[src/rtl/instr_issue.sv]
// ---------------------------------------------------------------------------
// instr_issue
//
// Purpose:
//   Upstream driver of the control decoder. Instruction bytes are buffered in
//   a small FIFO and issued one at a time on 'instruction'. After waiting out
//   the decoder's registered latency, the 14-bit 'signals' word is captured
//   and classified:
//     - normal: presented downstream with a valid/ready handshake
//     - halt:   the word {6'b0, 8'hF0}; once retired, issue stops until 'resume'
//     - illegal: the word 14'h3FFF; raises a sticky trap that only 'rst' clears
//
// Parameters:
//   DEPTH    FIFO entries (power of two, >= 2)
//   DEC_LAT  decoder latency in clk cycles (1..7)
//
// Ports:
//   clk, rst                  clock (rising edge), synchronous active-high reset
//   in_valid/in_ready/in_instr  upstream byte handshake (in_ready = FIFO not full)
//   instruction               registered byte driven to the control decoder
//   signals                   decoder word {regdst,branch,memread,memwrite,
//                             alusrc,regwrite,opcode[7:0]}
//   out_valid/out_ready       downstream handshake for the captured word
//   out_ctrl, out_opcode      signals[13:8] and signals[7:0] of the captured word
//   halted, resume            halt status and one-cycle resume pulse
//   trap, trap_instr, trap_cause  sticky fault flag, offending byte and cause
//                             (01 illegal word, 10 opcode echo mismatch)
//
// Configuration macro:
//   ISSUE_ECHO_CHECK_EN  when defined, a non-illegal word whose opcode field
//                        differs from the issued byte also traps (cause 10).
// ---------------------------------------------------------------------------
module instr_issue #(
    parameter int DEPTH   = 4,
    parameter int DEC_LAT = 1
) (
    input  logic        clk,
    input  logic        rst,
    input  logic        in_valid,
    output logic        in_ready,
    input  logic [7:0]  in_instr,
    output logic [7:0]  instruction,
    input  logic [13:0] signals,
    output logic        out_valid,
    input  logic        out_ready,
    output logic [5:0]  out_ctrl,
    output logic [7:0]  out_opcode,
    output logic        halted,
    input  logic        resume,
    output logic        trap,
    output logic [7:0]  trap_instr,
    output logic [1:0]  trap_cause
);

    localparam int          AW           = $clog2(DEPTH);
    localparam logic [AW:0] FULL_CNT     = (AW + 1)'(DEPTH);
    localparam logic [2:0]  LAT_INIT     = 3'(DEC_LAT);
    localparam logic [13:0] ILLEGAL_WORD = 14'h3FFF;
    localparam logic [13:0] HALT_WORD    = {6'b000000, 8'hF0};

    typedef enum logic [2:0] {
        IDLE,
        WAIT,
        CAPT,
        OUT,
        HALTED,
        TRAP
    } state_t;

    state_t          state;
    logic [7:0]      mem [DEPTH];
    logic [AW-1:0]   wr_ptr;
    logic [AW-1:0]   rd_ptr;
    logic [AW:0]     count;
    logic [2:0]      cnt;
    logic            push;
    logic            pop;

    assign in_ready = (count != FULL_CNT);
    assign push     = in_valid && in_ready;
    // Only an idle issue engine draws from the FIFO; every other state,
    // including HALTED and TRAP, leaves the buffered bytes untouched.
    assign pop      = (state == IDLE) && (count != '0);

    // FIFO storage carries no reset; validity is tracked by count alone.
    always_ff @(posedge clk) begin
        if (push) begin
            mem[wr_ptr] <= in_instr;
        end
    end

    // Pointers wrap naturally because DEPTH is a power of two. A push and a
    // pop on the same edge leave the occupancy unchanged.
    always_ff @(posedge clk) begin
        if (rst) begin
            wr_ptr <= '0;
            rd_ptr <= '0;
            count  <= '0;
        end else begin
            if (push) begin
                wr_ptr <= wr_ptr + 1'b1;
            end
            if (pop) begin
                rd_ptr <= rd_ptr + 1'b1;
            end
            if (push && !pop) begin
                count <= count + 1'b1;
            end else if (pop && !push) begin
                count <= count - 1'b1;
            end
        end
    end

    // Issue FSM. The byte driven to the decoder only changes on a pop, so
    // the decoder input stays stable through WAIT and CAPT. WAIT spends
    // exactly DEC_LAT cycles before CAPT samples the decoder word.
    always_ff @(posedge clk) begin
        if (rst) begin
            state       <= IDLE;
            cnt         <= '0;
            instruction <= '0;
            out_valid   <= 1'b0;
            out_ctrl    <= '0;
            out_opcode  <= '0;
            halted      <= 1'b0;
            trap        <= 1'b0;
            trap_instr  <= '0;
            trap_cause  <= '0;
        end else begin
            case (state)
                IDLE: begin
                    if (pop) begin
                        instruction <= mem[rd_ptr];
                        cnt         <= LAT_INIT;
                        state       <= WAIT;
                    end
                end
                WAIT: begin
                    if (cnt == 3'd1) begin
                        state <= CAPT;
                    end else begin
                        cnt <= cnt - 3'd1;
                    end
                end
                CAPT: begin
                    // Illegal word takes priority over the echo comparison.
                    if (signals == ILLEGAL_WORD) begin
                        trap       <= 1'b1;
                        trap_cause <= 2'b01;
                        trap_instr <= instruction;
                        state      <= TRAP;
                    end
`ifdef ISSUE_ECHO_CHECK_EN
                    else if (signals[7:0] != instruction) begin
                        trap       <= 1'b1;
                        trap_cause <= 2'b10;
                        trap_instr <= instruction;
                        state      <= TRAP;
                    end
`endif
                    else begin
                        out_ctrl   <= signals[13:8];
                        out_opcode <= signals[7:0];
                        out_valid  <= 1'b1;
                        state      <= OUT;
                    end
                end
                OUT: begin
                    // out_valid is always high here, so out_ready alone
                    // completes the handshake.
                    if (out_ready) begin
                        out_valid <= 1'b0;
                        if ({out_ctrl, out_opcode} == HALT_WORD) begin
                            halted <= 1'b1;
                            state  <= HALTED;
                        end else begin
                            state <= IDLE;
                        end
                    end
                end
                HALTED: begin
                    if (resume) begin
                        halted <= 1'b0;
                        state  <= IDLE;
                    end
                end
                TRAP: begin
                end
                default: begin
                    state <= IDLE;
                end
            endcase
        end
    end

endmodule

[config.mk]
export PLATFORM = ihp-sg13g2
export DESIGN_NAME = instr_issue
export DESIGN_NICKNAME = d
export VERILOG_FILES = /design/src/rtl/instr_issue.sv
export SDC_FILE = /design/constraint.sdc
export NUM_CORES = 1
export LEC_CHECK = 0
export ABC_AREA = 1
export BUFFER_PORTS_ARGS = -buffer_cell sg13g2_buf_4
export CELL_PAD_IN_SITES_DETAIL_PLACEMENT = 1
export CELL_PAD_IN_SITES_GLOBAL_PLACEMENT = 1
export CORE_UTILIZATION = 45
export DETAILED_ROUTE_END_ITERATION = 6
export PLACE_DENSITY = 0.85
export SYNTH_ARGS = -nofsm -noshare
export SYNTH_HDL_FRONTEND = slang
export SYNTH_SLANG_ARGS = --single-unit
[constraint.sdc]
create_clock -name clk -period 2.28 [get_ports clk]
set_input_delay 0.456 -clock clk [delete_from_list [all_inputs] [get_ports clk]]
set_output_delay 0.456 -clock clk [all_outputs]
set_load 0.01 [all_outputs]
==> results of run 1 <==
## cell usage in the layout (no fill, tap or decap), types with 2 or more instances in the layout
| master | n |
|---|---|
| dfrbpq_1 | 78 |
| tiehi | 78 |
| o21ai_1 | 66 |
| buf_4 | 62 |
| nand2_1 | 60 |
| inv_1 | 59 |
| a21oi_1 | 47 |
| buf_1 | 27 |
| nor2_1 | 19 |
| buf_8 | 16 |
| nand2b_1 | 12 |
| nor3_1 | 10 |
| nand3_1 | 9 |
| mux2_1 | 8 |
| a22oi_1 | 8 |
| nor2_2 | 7 |
| nand2_2 | 5 |
| nor2b_1 | 4 |
| inv_4 | 3 |
| nand4_1 | 2 |
## layout make-up
class / instances / area (um^2) / area share
clock buffer: 17 / 392 / 0.0455
inverter: 61 / 350 / 0.0407
sequential: 78 / 3820 / 0.444
multi-input combinational: 262 / 2370 / 0.275
timing repair buffer: 89 / 1090 / 0.127
clock inverter: 2 / 10.9 / 0.00126
tie: 79 / 573 / 0.0666
## through the flow
stage                     worst slack [ns]   util  hold WS, ns
final                                0.929  0.579        0.260
after global routing                 0.847  0.579        0.236
after CTS                            0.916  0.579        0.250
after detailed placement             0.831  0.552        0.281
after global placement               0.868  0.552        0.276
after floorplan                       1.12      -        0.266
## logic make-up (layout without fill, tap and decap cells)
logic type | count (synthesis) | in the layout | synth area share
and+or+nand+nor | 131 | 131 | 0.158
muxes | 8 | 8 | 0.0211
xor gates and xnor gates | 1 | 1 | 0.00211
buffers and inverters | 82 | 169 | 0.0967
DFF | 78 | 78 | 0.556
AOI/OAI and AO/OA | 122 | 122 | 0.164
other | 2 | 79 | 0.00211
## sequential cells by signal, indices dropped and copies added, names as in the netlist
name / flops
mem: 32
instruction: 8
out_opcode: 8
trap_instr: 8
out_ctrl: 6
cnt: 3
count: 3
state: 3
rd_ptr: 2
wr_ptr: 2
halted: 1
out_valid: 1
trap: 1
## routing by layer
metal | part of all wire | track usage | vias to the layer above
Metal5 | 0 | 0 | -
Metal4 | 0.0099 | 0 | 0
Metal3 | 0.42 | 0.108 | 26
Metal2 | 0.57 | 0.194 | 1334
Metal1 | - | - | 1690
## power by group through the flow
stage | Clock (mW) | Sequential [mW] | Combinational, mW
after detailed placement | 0 | 2.73 | 1.13
after CTS | 0.901 | 2.72 | 1.14
after global placement | 0 | 2.72 | 1.06
final | 0.879 | 2.71 | 1.13
after global routing | 0.955 | 2.75 | 1.28
after floorplan | 0 | 2.69 | 0.810
## path summary, 6_finish.rpt
path	from	end	slack, ns	cells past startpoint
setup / recovery	state[1]$_SDFFE_PP0P_	out_opcode[2]$_SDFFE_PP0P_	0.93	7
setup reg to reg	state[1]$_SDFFE_PP0P_	out_opcode[2]$_SDFFE_PP0P_	0.93	7
hold / removal	rst	trap$_SDFFE_PP0P_	0.26	2
hold reg to reg	trap_instr[0]$_SDFFE_PP0P_	trap_instr[0]$_SDFFE_PP0P_	0.29	2
## Yosys cell counts
cell      instances
dfrbpq_1         78
o21ai_1          66
nand2_1          60
inv_1            57
a21oi_1          47
nor2_1           19
nand2b_1         12
nor3_1           10
nand3_1           9
a22oi_1           8
buf_8             8
mux2_1            8
nor2_2            7
buf_1             5
buf_2             5
nand2_2           5
nor2b_1           4
buf_4             3
inv_4             3
nand4_1           2
a221oi_1          1
inv_2             1
nand2b_2          1
nand3b_1          1
nor2b_2           1
tiehi             1
tielo             1
xor2_1            1
==> impl_metrics.csv, run 1 <==
group,metric,value,unit
outcome,outcome,"finished, violations left",
outcome,failed_checks,"fanout limit",
grt,grt_pass1_vias,3336,
finish,num-fill-cells,1030,
pwr,clockPowerShare,0.186,
drt,finalWirelength,12800,um
grt,grt_max_degree,17,
synth,yosys_warnings,1,
pwr,p_sw_frac,0.250,
drt,drt-metal2-wl,7330,um
pwr,share_comb_of_total_power,0.239,
pwr,finalPower,4.72,mW
pwr,switching_power,1.18,mW
floorplan,die_h,159,um
clock_tree,clock_tree.buffer_depth,2,
sta,timing.final.setup_violations,0,
sta,finalSetupTns,0,ns
critical_path,crit_path_cell_trace,"inv_4 -> nor3_1 -> nor2b_2 -> buf_1 -> buf_1 -> o21ai_1 -> a21oi_1",
synth,synth_cells,424,
sta,finClkSkew,0.00276,ns
clock_tree,path_clk_slew,0.03,ns
sta,hold_viol,0,
clock_tree,clk-insertion-delay-late,0.33,ns
synth,post-synth-top-area-fraction,0.556,
finish,finish.cell_count_without_fillers,588,
synth,synth-seq-area-share,0.556,
sta,worstMarginPinSlew,0.272,ns
critical_path,start_kind,"register",
pwr,share_seq_of_total_power,0.575,
floorplan,io_pins,63,
clock_tree,cts.sink_count,78,
placed_design,post-place-cells,569,
placed_design,final_weighted_congestion_in_routability_driven_placement,0.525,
clock_tree,post_cts.resized_instances,0,
run,max_cap_viol_count,0,
sta,timing.final.max_slew_violations,0,
synth,dominant_cells_by_area_after_synthesis,"dfrbpq_1 56%, o21ai_1 8.7%, nand2_1 6.3%",
placed_design,placedInstanceArea,8200,um^2
critical_path,worstSetupEndpointType,"register",
floorplan,die_x,159,um
sta,timing.fmax,740,MHz
critical_path,cell_type_of_the_slowest_stage_on_the_worst_timing_path,"dfrbpq_1",
pwr,power.leakage,377,nW
critical_path,critical_path.max_stage_delay,0.24,ns
synth,synth_cell_type_count,28,
grt,global_route.usage.total,0.0728,
critical_path,kind_of_critical_path,"register to register",
min_path,worst_hold_path_type,"primary input to register",
floorplan,tapcell.inserted,0,
drt,post_drt_wl_per_cell,21.8,um
synth,syn_area_per_cell,16.2,um^2
critical_path,worst-path-buf-inv,3,
finish,nets,615,
pwr,peakVddDrop,4860,uV
critical_path,path_delay_family,"simple AND/OR/NAND/NOR gates",
grt,grt_antenna_before_repair,0,
drt,wl_metal3,5390,um
drt,antenna_violation_net_count_after_detailed_routing,0,
finish,proportion_of_layout_cells_with_a_drive_suffix_above_1,0.165,
critical_path,crit_required,2.48,ns
drt,route.metal4.wl,127,um
clock_tree,tritoncts,"done",
clock_tree,ctsHtreeMaxLevel,4,
drt,drt_pre_antenna_iters,4,
drt,drc,0,
clock_tree,cts.root.buffer_cell,"buf_4",
placed_design,place_hpwl,10400,um
critical_path,crit_path_frequent_cell,"buf_1",
clock_tree,post-cts-setup-buffer-count,0,
floorplan,rows,32,
synth,yosys_register_bits,78,
finish,flow.area_growth_from_synthesis,25.3,%
pwr,p_per_area,548,nW/um^2
sta,time_the_worst_path_needs_with_i_o_delays_and_setup,1.35,ns
finish,layout.cell_area.non_filler,8610,um^2
synth,synth.largest_area_cell,"dfrbpq_1",
drt,via_count,3050,
critical_path,critical_path_arrival,1.55,ns
critical_path,path_max_fanout,8,
sta,max_slew_margin,0.891,
clock_tree,cts-buffers-inserted,17,
drt,dr.first_iter.drc_count,108,
floorplan,coreArea,14900,um^2
placed_design,io_buffers,61,
sta,fanout_violations,1,
grt,grt_first_pass_wirelength,21100,um
synth,syn-cell-area,6870,um^2
finish,diode_count,0,
floorplan,initial_utilization,0.462,
pwr,p_int,3.54,mW
sta,rsz0062_at_grt,"no",
drt,route.detailed.vias_per_inst,5.19,
clock_tree,postCtsHoldBufs,0,
sta,final_min_period_over_clock_period,0.593,
grt,grt.overflow.total,0,
floorplan,area_enclosed_by_the_die_boundary,25100,um^2
Power figures use the tool's default switching activity.
==> run 2: changes to the inputs <==
Clock period 2.28 ns to 1.29 ns, I/O delays scaled along.
==> run 2 against run 1 <==
Net effect:
- the run still ends with fanout limit unresolved
- flip-flop and latch count is the same
- combinational power grew 84%
- clock power grew 77%
- setup slack lost 0.81 ns
- design area grew 2.0%
- utilization grew 1.2 points
- non-clock buffer count grew 12
- largest power group unchanged
- highest routed layer unchanged
==> impl_metrics.csv, run 2 (synthesis gave the netlist of run 1 again) <==
group,metric,value,unit
placed_design,place_hpwl,11000,um
grt,grt_antenna_before_repair,0,
placed_design,final_weighted_congestion_in_routability_driven_placement,0.527,
min_path,hold_start,"rst",
finish,largest-register,"mem",
drt,finalWirelength,13800,um
sta,timing.final.max_slew_violations,0,
sta,timing.final.setup_violations,0,
pwr,p_per_area,961,nW/um^2
run,max_cap_viol_count,0,
sta,final_min_period_over_clock_period,0.910,
finish,proportion_of_layout_cells_with_a_drive_suffix_above_1,0.175,
sta,time_the_worst_path_needs_with_i_o_delays_and_setup,1.17,ns
critical_path,crit_required,1.50,ns
critical_path,critical_path.max_stage_delay,0.25,ns
drt,drc,0,
floorplan,die_h,159,um
sta,hold_viol,0,
grt,gr-usage-metal3,0.113,
clock_tree,cts.root.buffer_cell,"buf_4",
critical_path,kind_of_critical_path,"register to register",
placed_design,io_buffers,61,
grt,grt-busiest-layer,"Metal2",
outcome,failed_checks,"fanout limit",
sta,fin_hold_ws,0.0598,ns
min_path,worstHoldPathCells,2,
critical_path,path_max_fanout,7,
finish,number_of_flip_flops_in_the_largest_register,32,
critical_path,crit_path_cell_trace,"inv_4 -> nor3_1 -> nor2b_2 -> buf_1 -> o21ai_1 -> a21oi_1",
drt,post_drt_wl_per_cell,22.9,um
critical_path,critical_path_arrival,1.39,ns
clock_tree,clk-insertion-delay-late,0.34,ns
clock_tree,post_cts.resized_instances,0,
sta,worstMarginPinSlew,0.264,ns
floorplan,io_pins,63,
floorplan,initial_utilization,0.462,
grt,grt.overflow.total,0,
sta,rsz0062_at_grt,"no",
sta,finalSetupTns,0,ns
critical_path,cell_type_of_the_slowest_stage_on_the_worst_timing_path,"nor2b_2",
grt,global_route.usage.total,0.0764,
grt,grt_first_pass_wirelength,22200,um
pwr,power.leakage,371,nW
clock_tree,cts-buffers-inserted,17,
pwr,finalPower,8.44,mW
floorplan,area_enclosed_by_the_die_boundary,25100,um^2
floorplan,rows,32,
drt,route.detailed.vias_per_inst,5.24,
critical_path,worstSetupEndpointType,"register",
grt,grt_max_degree,17,
clock_tree,tritoncts,"done",
pwr,peakVddDrop,18100,uV
sta,fin_ws,0.116,ns
finish,num-fill-cells,1013,
clock_tree,path_clk_slew,0.03,ns
finish,highest_count_cells_in_the_layout_ignoring_fill_and_taps,"78 x dfrbpq_1, 78 x tiehi, 66 x o21ai_1, 65 x buf_4, 60 x nand2_1",
sta,max_slew_margin,0.895,
critical_path,setup.worst_path.start,"state[1]$_SDFFE_PP0P_",
sta,timing.fmax,852,MHz
critical_path,start_kind,"register",
grt,gr_util_metal2,0.204,
finish,diode_count,0,
floorplan,coreArea,14900,um^2
grt,groute.layer.metal4.usage,0,
finish,nets,627,
finish,flow.area_growth_from_synthesis,27.9,%
sta,fanout_violations,1,
placed_design,placement.setup.worst_slack,0.110,ns
min_path,worst_hold_path_type,"primary input to register",
drt,dr.first_iter.drc_count,166,
clock_tree,clock_tree.buffer_depth,2,
clock_tree,ctsHtreeMaxLevel,4,
outcome,outcome,"finished, violations left",
grt,grt_pass1_vias,3413,
critical_path,r2r_cells,6,
critical_path,rr_startpoint,"state[1]$_SDFFE_PP0P_",
sta,finClkSkew,0.00652,ns
drt,via_count,3142,
floorplan,die_x,159,um
drt,antenna_violation_net_count_after_detailed_routing,0,
floorplan,tapcell.inserted,0,
clock_tree,cts.sink_count,78,
drt,drt_pre_antenna_iters,4,
finish,final_core_util,0.591,
-- run 2: cell types whose count changed in the layout (fill, tap and decap cells not counted), sizes merged --
cell  before  now
buf      106  118
-- run 2: routing by layer --
metal / routed length [um] / vias up / part of all wire
Metal1: - / 1716 / -
Metal2: 7990 / 1388 / 0.58
Metal3: 5620 / 38 / 0.41
Metal4: 143 / 0 / 0.010
Metal5: 0 / - / 0
-- run 2: metrics by stage --
| step | instances | area (um^2) |
|---|---|---|
| 6_report | 600 | 8780 |
| 5_1_grt | 600 | 8780 |
| 4_1_cts | 599 | 8770 |
| 3_5_place_dp | 580 | 8370 |
| 3_3_place_gp | 580 | 8370 |
| 2_1_floorplan | 501 | 7430 |
-- run 2: final timing paths --
kind	endpoint	slack, ns
hold reg to reg	mem[3][7]$_DFFE_PP_	0.29
setup reg to reg	out_opcode[5]$_SDFFE_PP0P_	0.12
setup / recovery	out_opcode[5]$_SDFFE_PP0P_	0.12
hold / removal	count[1]$_SDFFE_PP0P_	0.06
-- run 2: report_power, final --
group / internal, mW / total [mW] / switching, mW
logic: 0.954 / 2.08 / 1.13
clock network: 0.939 / 1.56 / 0.623
registers: 4.43 / 4.80 / 0.368
total: 6.32 / 8.44 / 2.12
-- run 2: what timing repair did --
item,4_1_cts,5_1_grt
hold buffers,0,0
setup buffers,0,1
setup endpoints to repair,0,1
-- run 2: area by class of cell --
class | count | area, um^2 | share of cell area
Tie cell | 79 | 573 | 0.0653
Clock inverter | 2 | 10.9 | 0.00124
Inverter | 61 | 350 | 0.0399
Clock buffer | 17 | 392 | 0.0446
Sequential cell | 78 | 3820 | 0.435
Multi-Input combinational cell | 262 | 2370 | 0.270
Timing Repair Buffer | 101 | 1270 | 0.144
-- run 2: critical path, delay by kind of cell, from the launching register on --
kind | cells | cell delay [ns]
AND/OR/NAND/NOR | 2 | 0.41
flip-flops | 1 | 0.24
buffers and inverters | 2 | 0.23
AO/OA/AOI/OAI | 2 | 0.18
==> run 3: changes to the inputs <==
Settings changed: CORE_ASPECT_RATIO from default to 0.5.
==> run 3 against run 2 <==
Net effect:
- the flow still finishes with violations (fanout limit)
- cell count shrank 1.0%
- power grew 12%
- wire length shrank 2.0%
- clock skew is essentially flat
- die area grew 2.1%
- maximum frequency grew 1.7%
- global-route usage shrank 0.21 points
- design area grew 2.7%
- non-clock buffer count shrank 6
- setup slack gained 0.019 ns
- combinational power shrank 2%
- utilization grew 3.2 points
==> impl_metrics.csv, run 3 (synthesis gave the netlist of run 1 again) <==
group,metric,value,unit
grt,gr-usage-metal3,0.109,
min_path,hold_start,"rst",
placed_design,placement.setup.worst_slack,0.0658,ns
finish,flow.area_growth_from_synthesis,31.4,%
sta,timing.fmax,866,MHz
clock_tree,post-cts-setup-buffer-count,0,
grt,grt_first_pass_wirelength,21500,um
finish,nets,621,
placed_design,placedInstanceArea,8250,um^2
finish,proportion_of_layout_cells_with_a_drive_suffix_above_1,0.168,
clock_tree,ctsHtreeMaxLevel,4,
finish,largest-register,"mem",
clock_tree,path_clk_slew,0.03,ns
pwr,peakVddDrop,13600,uV
placed_design,place_hpwl,10300,um
grt,grt.overflow.total,0,
critical_path,critical_path.reg2reg.endpoint,"mem[3][0]$_DFFE_PP_",
pwr,p_int,7.20,mW
floorplan,coreArea,14500,um^2
min_path,worstHoldPathCells,2,
grt,groute.layer.metal4.usage,0,
grt,grt_max_degree,17,
sta,timing.final.max_slew_violations,0,
drt,drt_pre_antenna_iters,4,
min_path,hold_end,"out_valid$_SDFFE_PP0P_",
finish,layout.cell_area.non_filler,9020,um^2
floorplan,die_x,210,um
grt,global_route.usage.total,0.0743,
clock_tree,postCtsHoldBufs,0,
pwr,p_per_area,1050,nW/um^2
critical_path,worstSetupEndpointType,"register",
floorplan,tapcell.inserted,0,
drt,via_count,3111,
drt,route.detailed.vias_per_inst,5.24,
min_path,worst_hold_path_type,"primary input to register",
floorplan,io_pins,63,
finish,finish.cell_count_without_fillers,594,
drt,post_drt_wl_per_cell,22.7,um
floorplan,initial_utilization,0.474,
drt,antenna_violation_net_count_after_detailed_routing,0,
finish,highest_count_cells_in_the_layout_ignoring_fill_and_taps,"78 x dfrbpq_1, 78 x tiehi, 66 x o21ai_1, 63 x buf_4, 60 x nand2_1",
critical_path,ff2ff_setup_slack,0.14,ns
clock_tree,cts.sink_count,78,
critical_path,rr_startpoint,"count[0]$_SDFFE_PP0P_",
placed_design,post-place-cells,574,
floorplan,area_enclosed_by_the_die_boundary,25700,um^2
clock_tree,post_cts.resized_instances,0,
grt,grt-busiest-layer,"Metal2",
drt,dr.first_iter.drc_count,122,
pwr,share_seq_of_total_power,0.507,
clock_tree,clock_tree.buffer_depth,2,
sta,hold_viol,0,
sta,max_slew_margin,0.901,
sta,worstMarginPinSlew,0.248,ns
critical_path,crit_required,1.45,ns
pwr,power.leakage,338,nW
outcome,failed_checks,"fanout limit",
sta,time_the_worst_path_needs_with_i_o_delays_and_setup,1.15,ns
outcome,outcome,"finished, violations left",
finish,number_of_flip_flops_in_the_largest_register,32,
clock_tree,cts.root.buffer_cell,"buf_8",
drt,drc,0,
critical_path,critical_path_arrival,1.32,ns
critical_path,start_kind,"register",
pwr,clockPowerShare,0.277,
floorplan,die_h,122,um
pwr,switching_power,2.26,mW
grt,gr_util_metal2,0.203,
sta,final_min_period_over_clock_period,0.895,
drt,finalWirelength,13500,um
clock_tree,tritoncts,"done",
run,max_cap_viol_count,0,
sta,finalSetupTns,0,ns
critical_path,kind_of_critical_path,"register to register",
placed_design,final_weighted_congestion_in_routability_driven_placement,0.491,
floorplan,rows,22,
clock_tree,cts-buffers-inserted,17,
sta,fin_ws,0.136,ns
critical_path,r2r_cells,8,
pwr,share_comb_of_total_power,0.216,
placed_design,io_buffers,61,
clock_tree,clk-insertion-delay-late,0.29,ns
critical_path,path_max_fanout,8,
grt,grt_pass1_vias,3379,
sta,fanout_violations,1,
sta,rsz0062_at_grt,"no",
pwr,finalPower,9.47,mW
grt,grt_antenna_before_repair,0,
sta,finClkSkew,0.00610,ns
sta,timing.final.setup_violations,0,
finish,diode_count,0,
pwr,p_sw_frac,0.239,
==> run 3: cell types whose count changed in the layout (fill, tap and decap cells not counted) <==
cell / before / now
buf_4: 65 / 63
buf_1: 31 / 30
buf_16: 0 / 16
buf_8: 20 / 1
==> run 3: worst max-delay path by stage <==
stage	endpoint	from
6_report	mem[3][0]$_DFFE_PP_	count[0]$_SDFFE_PP0P_
5_1_grt	mem[3][0]$_DFFE_PP_	count[0]$_SDFFE_PP0P_
4_1_cts	mem[0][1]$_DFFE_PP_	count[0]$_SDFFE_PP0P_
3_5_place_dp	trap_instr[7]$_SDFFE_PP0P_	signals[3]
3_3_place_gp	trap_instr[7]$_SDFFE_PP0P_	signals[3]
2_1_floorplan	trap_instr[7]$_SDFFE_PP0P_	signals[12]
==> run 3: area by class of cell <==
| cell class | instances | area [um^2] |
|---|---|---|
| clock buffer | 17 | 749 |
| clock inverter | 2 | 10.9 |
| fill | 963 | 5460 |
| inverter | 61 | 350 |
| multi-input combinational | 262 | 2370 |
| sequential | 78 | 3820 |
| tie | 79 | 573 |
| timing repair buffer | 95 | 1150 |
==> run 3: power by group through the flow <==
stage               registers [mW]  logic [mW]  clock network, mW
CTS                           4.82        2.05               2.67
global route                  4.89        2.31               2.77
floorplan                     4.75        1.43                  0
detailed placement            4.83        2.00                  0
finish                        4.81        2.04               2.62
global placement              4.81        1.91                  0
==> run 3: layer usage <==
layer | wire length, um | share of wire
Metal4 | 330 | 0.024
Metal3 | 5420 | 0.40
Metal5 | 19 | 0.0014
Metal2 | 7710 | 0.57
==> run 3: critical path, stage by stage, from the launching register on <==
cell	delay [ns]
dfrbpq_1	0.22
nor2_2	0.08
nand2_2	0.05
nand2_2	0.11
nor2_2	0.14
nand2_2	0.13
buf_2	0.15
nand2_1	0.07
o21ai_1	0.07
==> run 3: metrics by stage <==
step,utilization,hold WS [ns]
global placement,0.569,0.277
floorplan,-,0.266
finish,0.623,0.120
global route,0.623,0.0989
detailed placement,0.569,0.281
CTS,0.622,0.0990
